<file path="src/rtl/sha256_msg_schedule.sv">
// SHA-256 message schedule: loads a 16-word block and then streams W0..W(ROUNDS-1).
// A 16-word sliding window holds W(t)..W(t+15); each output handshake appends W(t+16).

module mod_xor32 (
  input  logic [31:0] a,
  input  logic [31:0] b,
  input  logic [31:0] c,
  output logic [31:0] y
);
  assign y = a ^ b ^ c;
endmodule

module sha256_msg_schedule #(
  parameter int ROUNDS = 64
) (
  input  logic        CLK,
  input  logic        RST,
  input  logic        LOAD_VALID,
  output logic        LOAD_READY,
  input  logic [0:31] LOAD_WORD,
  output logic        W_VALID,
  input  logic        W_READY,
  output logic [0:31] W_OUT,
  output logic [5:0]  W_IDX,
  output logic        DONE
);
  typedef enum logic [1:0] {IDLE, LOAD, GEN} state_t;

  localparam logic [5:0] LAST_T = 6'(ROUNDS - 1);

  state_t             state, state_nxt;
  logic [15:0][31:0]  win;
  logic [3:0]         lcnt;
  logic [5:0]         t;
  logic               done_q;
  logic               load_hs, w_hs, last;
  logic [31:0]        x0, x1, s0, s1, w_new;

  assign LOAD_READY = !RST && (state != GEN);
  assign W_VALID    = (state == GEN);
  assign W_OUT      = win[0];
  assign W_IDX      = t;
  assign DONE       = done_q;

  assign load_hs = LOAD_VALID & LOAD_READY;
  assign w_hs    = W_VALID & W_READY;
  assign last    = w_hs && (t == LAST_T);

  // win[1] is W(t+1) (the t-15 term for W(t+16)), win[14] is W(t+14) (the t-2 term)
  assign x0 = win[1];
  assign x1 = win[14];

  mod_xor32 u_s0 (
    .a({x0[6:0],  x0[31:7]}),
    .b({x0[17:0], x0[31:18]}),
    .c({3'b0,     x0[31:3]}),
    .y(s0)
  );

  mod_xor32 u_s1 (
    .a({x1[16:0], x1[31:17]}),
    .b({x1[18:0], x1[31:19]}),
    .c({10'b0,    x1[31:10]}),
    .y(s1)
  );

  assign w_new = s1 + win[9] + s0 + win[0];

  always_comb begin
    state_nxt = state;
    case (state)
      IDLE:    if (load_hs) state_nxt = LOAD;
      LOAD:    if (load_hs && lcnt == 4'd15) state_nxt = GEN;
      GEN:     if (last) state_nxt = IDLE;
      default: state_nxt = IDLE;
    endcase
  end

  always_ff @(posedge CLK or posedge RST) begin
    if (RST) begin
      state  <= IDLE;
      win    <= '0;
      lcnt   <= '0;
      t      <= '0;
      done_q <= 1'b0;
    end else begin
      state  <= state_nxt;
      done_q <= last;
      // lcnt wraps 15 -> 0 on the 16th word, leaving it ready for the next block
      if (load_hs) begin
        win[lcnt] <= LOAD_WORD;
        lcnt      <= lcnt + 4'd1;
      end
      if (w_hs) begin
        for (int i = 0; i < 15; i++) win[i] <= win[i+1];
        win[15] <= w_new;
        t       <= last ? 6'd0 : t + 6'd1;
      end
    end
  end
endmodule

</file>
<file path="config.mk">
export PLATFORM = asap7
export DESIGN_NAME = sha256_msg_schedule
export DESIGN_NICKNAME = d
export VERILOG_FILES = /design/src/rtl/sha256_msg_schedule.sv
export SDC_FILE = /design/constraint.sdc
export NUM_CORES = 2
export LEC_CHECK = 0
export ABC_AREA = 1
export BUFFER_PORTS_ARGS = -buffer_cell BUFx2_ASAP7_75t_R
export CORE_MARGIN = 1.2
export CORE_UTILIZATION = 55
export CORNER = TC
export CTS_CLUSTER_SIZE = 20
export DETAILED_ROUTE_END_ITERATION = 6
export PLACE_DENSITY = 0.74
export SLEW_MARGIN = 20
export SYNTH_ARGS = -nofsm -noshare
export SYNTH_HDL_FRONTEND = slang
export SYNTH_SLANG_ARGS = --single-unit
</file>
<file path="constraint.sdc">
# times in ps, capacitances in fF
create_clock -name CLK -period 3410 [get_ports CLK]
set_input_delay 341 -clock CLK [delete_from_list [all_inputs] [get_ports CLK]]
set_output_delay 341 -clock CLK [all_outputs]
set_load 1 [all_outputs]
</file>
==> summary.md <==
| Metric | Value |
|---|---|
| Remaining global-route overflow | `0` |
| Slew Viols, Final | `0` |
| Post-Route WL | `12.5 mm` |
| CP Capture Type | `flop` |
| Hold Path Depth | `1` |
| Hold Path Class | `flop to flop` |
| CTS Sinks | `525` |
| Arr. time, crit path | `888 ps` |
| Nets | `roughly 3600` |
| Ratio of final minimum period to clock period | `23.8%` |
| Die Wd | `30.5 µm` |
| Synth Register Bits | `525` |
| Cts repair resizes | `0` |
| DRT Pass-1 Iters | `5` |
| Setup CP Type | `primary input to flop` |
| Via/cell ratio | `8.84` |
| Final instance area | `~470 µm²` |
| Post-CTS setup buffers | `0` |
| Drt initial violations | `between 1500 and 2000` |
| Hold Slack | `59.0 ps` |
| Final GP Congestion | `0.679` |
| # diodes | `0` |
| Worst skew pair latency | `around 110 ps` |
| Clk buf depth | `3` |
| Post-route setup TNS | `0 ps` |
| Routed length per placed instance | `between 3 and 4 µm` |
| Total track usage | `roughly 16%` |
| CTS tree | `done` |
| RSZ-0062 raised after global routing | `no` |
| Mapped Area | `434 µm²` |
| Leading cell type in the layout, fill and taps excluded | `INVx1` |
| Post-layout minimum cycle time | `810 ps` |
| Commonest cells after routing, fill and taps aside | `INVx1, DFFASRHQNx1, TIEHIx1, AO21x1, AO32x1` |
| DR vias | `32900` |
| M4 WL | `about 2.3 mm` |
| Relative slew margins | `26.4%` |
| Rows | `103` |
| Final hold violations | `0` |
| Yosys cell types | `36` |
| Die span in y | `30.5 µm` |
| Dpl hpwl | `8.68 mm` |
| Global-route wire length before repair | `approximately 18 mm` |
| Fillcell total | `a little under 4000` |
| Core ar. | `779 µm²` |
| # H-tree levels | `1` |
| Share of cells above drive strength 1 | `13.9%` |
| CTS hold repair buffers | `0` |
| Clock Tree Root | `BUFx8` |
| Largest net degree at the start of global routing | `179` |
| I/O pins | `77` |
| Synth Flop Type | `DFFASRHQNx1` |
| IO buf count | `76` |
| Depth of the most critical reg-to-reg path | `16` |
| Required time at the worst-slack endpoint | `3488 ps` |
| Leading area contributor after synthesis | `DFFASRHQNx1` |
| DRC viols | `0` |
| WL M3 | `6.21 mm` |
| Synth top area share | `45.8%` |
| Vias in the first global route | `28100` |
| F_max | `approximately 1200 MHz` |
| Final setup vio count | `0` |
| Worst-Margin Slew | `236 ps` |
| Ys Warns | `1` |
| CTS buffer count | `30` |
| Sequential share of the synthesized area | `45.8%` |
| Top cells by area, synth | `DFFASRHQNx1, AO221x1, AO32x1` |
| Clock Skews | `14.7 ps` |
| DIE AREA | `930 µm²` |
| M2 WL | `~3.4 mm` |
| Worst-path clk slew | `~17 ps` |
| Mapped Cells | `3035` |
| Initial Util | `55.7%` |
| ANT nets after route | `0` |
| Critical path peak fanout | `115` |
| Layout area overhead | `7.90%` |
| Status | `finished clean` |
| Avg Inst Size Synth | `about 0.14 µm²` |
| CP Launch Type | `primary input` |
| Dpl cell area | `454 µm²` |
| Asr flop ratio synth | `100%` |
| Max-Cap Viols | `0` |
==> critical path, stage by stage <==
cell    delay, ps
BUFx4          46
AND3x1         54
BUFx3          63
BUFx6f         75
NOR2x2        111
INVx2          79
AO32x1         39
AO21x1         17
==> metal layers <==
| metal | up-vias | global-route usage [%] | share of wire [%] |
|---|---|---|---|
| M1 | 10500 | - | - |
| M2 | 18000 | 34.8 | 27 |
| M3 | 3975 | 33.0 | 50 |
| M4 | 399 | 4.73 | 18 |
| M5 | 18 | 4.41 | 4.9 |
| M6 | 0 | 0 | 0.14 |
| M7 | - | 0 | 0 |
==> logic make-up after synthesis <==
kind of cell | Yosys count | synth area share [%]
compound gates | 920 | 24.4
fa+ha+maj | 62 | 2.91
other cells | 1 | 0.0101
xor+xnor | 165 | 6.09
buf+inv | 878 | 10.8
simple gates | 484 | 10.0
flops | 525 | 45.8
==> path summary, 6_finish.rpt <==
| kind | startpoint | to | slack, ps |
|---|---|---|---|
| worst max-delay path | W_READY | x1[2] | 2600 |
| worst min-delay path | win[503] | win[503] | 59 |
| worst max register to register | x0[21] | win[503] | 2768 |
| worst min register to register | win[503] | win[503] | 59 |
| max in group asynchronous | RST | x1[13] | 2882 |
| min in group asynchronous | RST | x1[28] | 264 |
==> flip-flops by register name (all words and copies together) (netlist names) <==
name,cells
x1,32
W_IDX,6
DONE,1
W_OUT,32
lcnt,4
win,416
x0,32
state,2
==> synthesized netlist by cell type, types with 10 or more instances <==
master and instances:
NAND2x1 25, FAx1 62, AOI22x1 10, AO32x1 249
BUFx3 17, DFFASRHQNx1 525, XOR2x2 157, BUFx2 219
OAI21x1 42, OA21x2 12, AO21x1 298, AND2x2 111
AOI21x1 47, NOR2x1 189, INVx1 623, AO221x1 242
AO21x2 14, AND3x1 131
==> cell type report <==
| class | instances | area, µm² | area share [%] |
|---|---|---|---|
| clock buffers | 37 | 10.3 | 2.20 |
| clock inverters | 1 | 0.379 | 0.0809 |
| inverters | 630 | 27.8 | 5.93 |
| multi-input cells | 1631 | 188 | 40.2 |
| flip-flops and latches | 525 | 199 | 42.5 |
| well taps | 258 | 7.52 | 1.61 |
| tie cells | 525 | 23.0 | 4.90 |
| repair buffers | 113 | 12.2 | 2.60 |
==> metrics by stage <==
step | util (%) | instances | setup slack [ps]
after floorplan | - | 3559 | 1602
after global placement | 58.3 | 3671 | 2543
after detailed placement | 58.3 | 3671 | 2533
after CTS | 59.7 | 3709 | 2633
after global routing | 60.1 | 3720 | 2609
final | 60.1 | 3720 | 2600
Power is not shown: default switching activity piles up to over one toggle a cycle in this logic, so the estimate is an artifact.
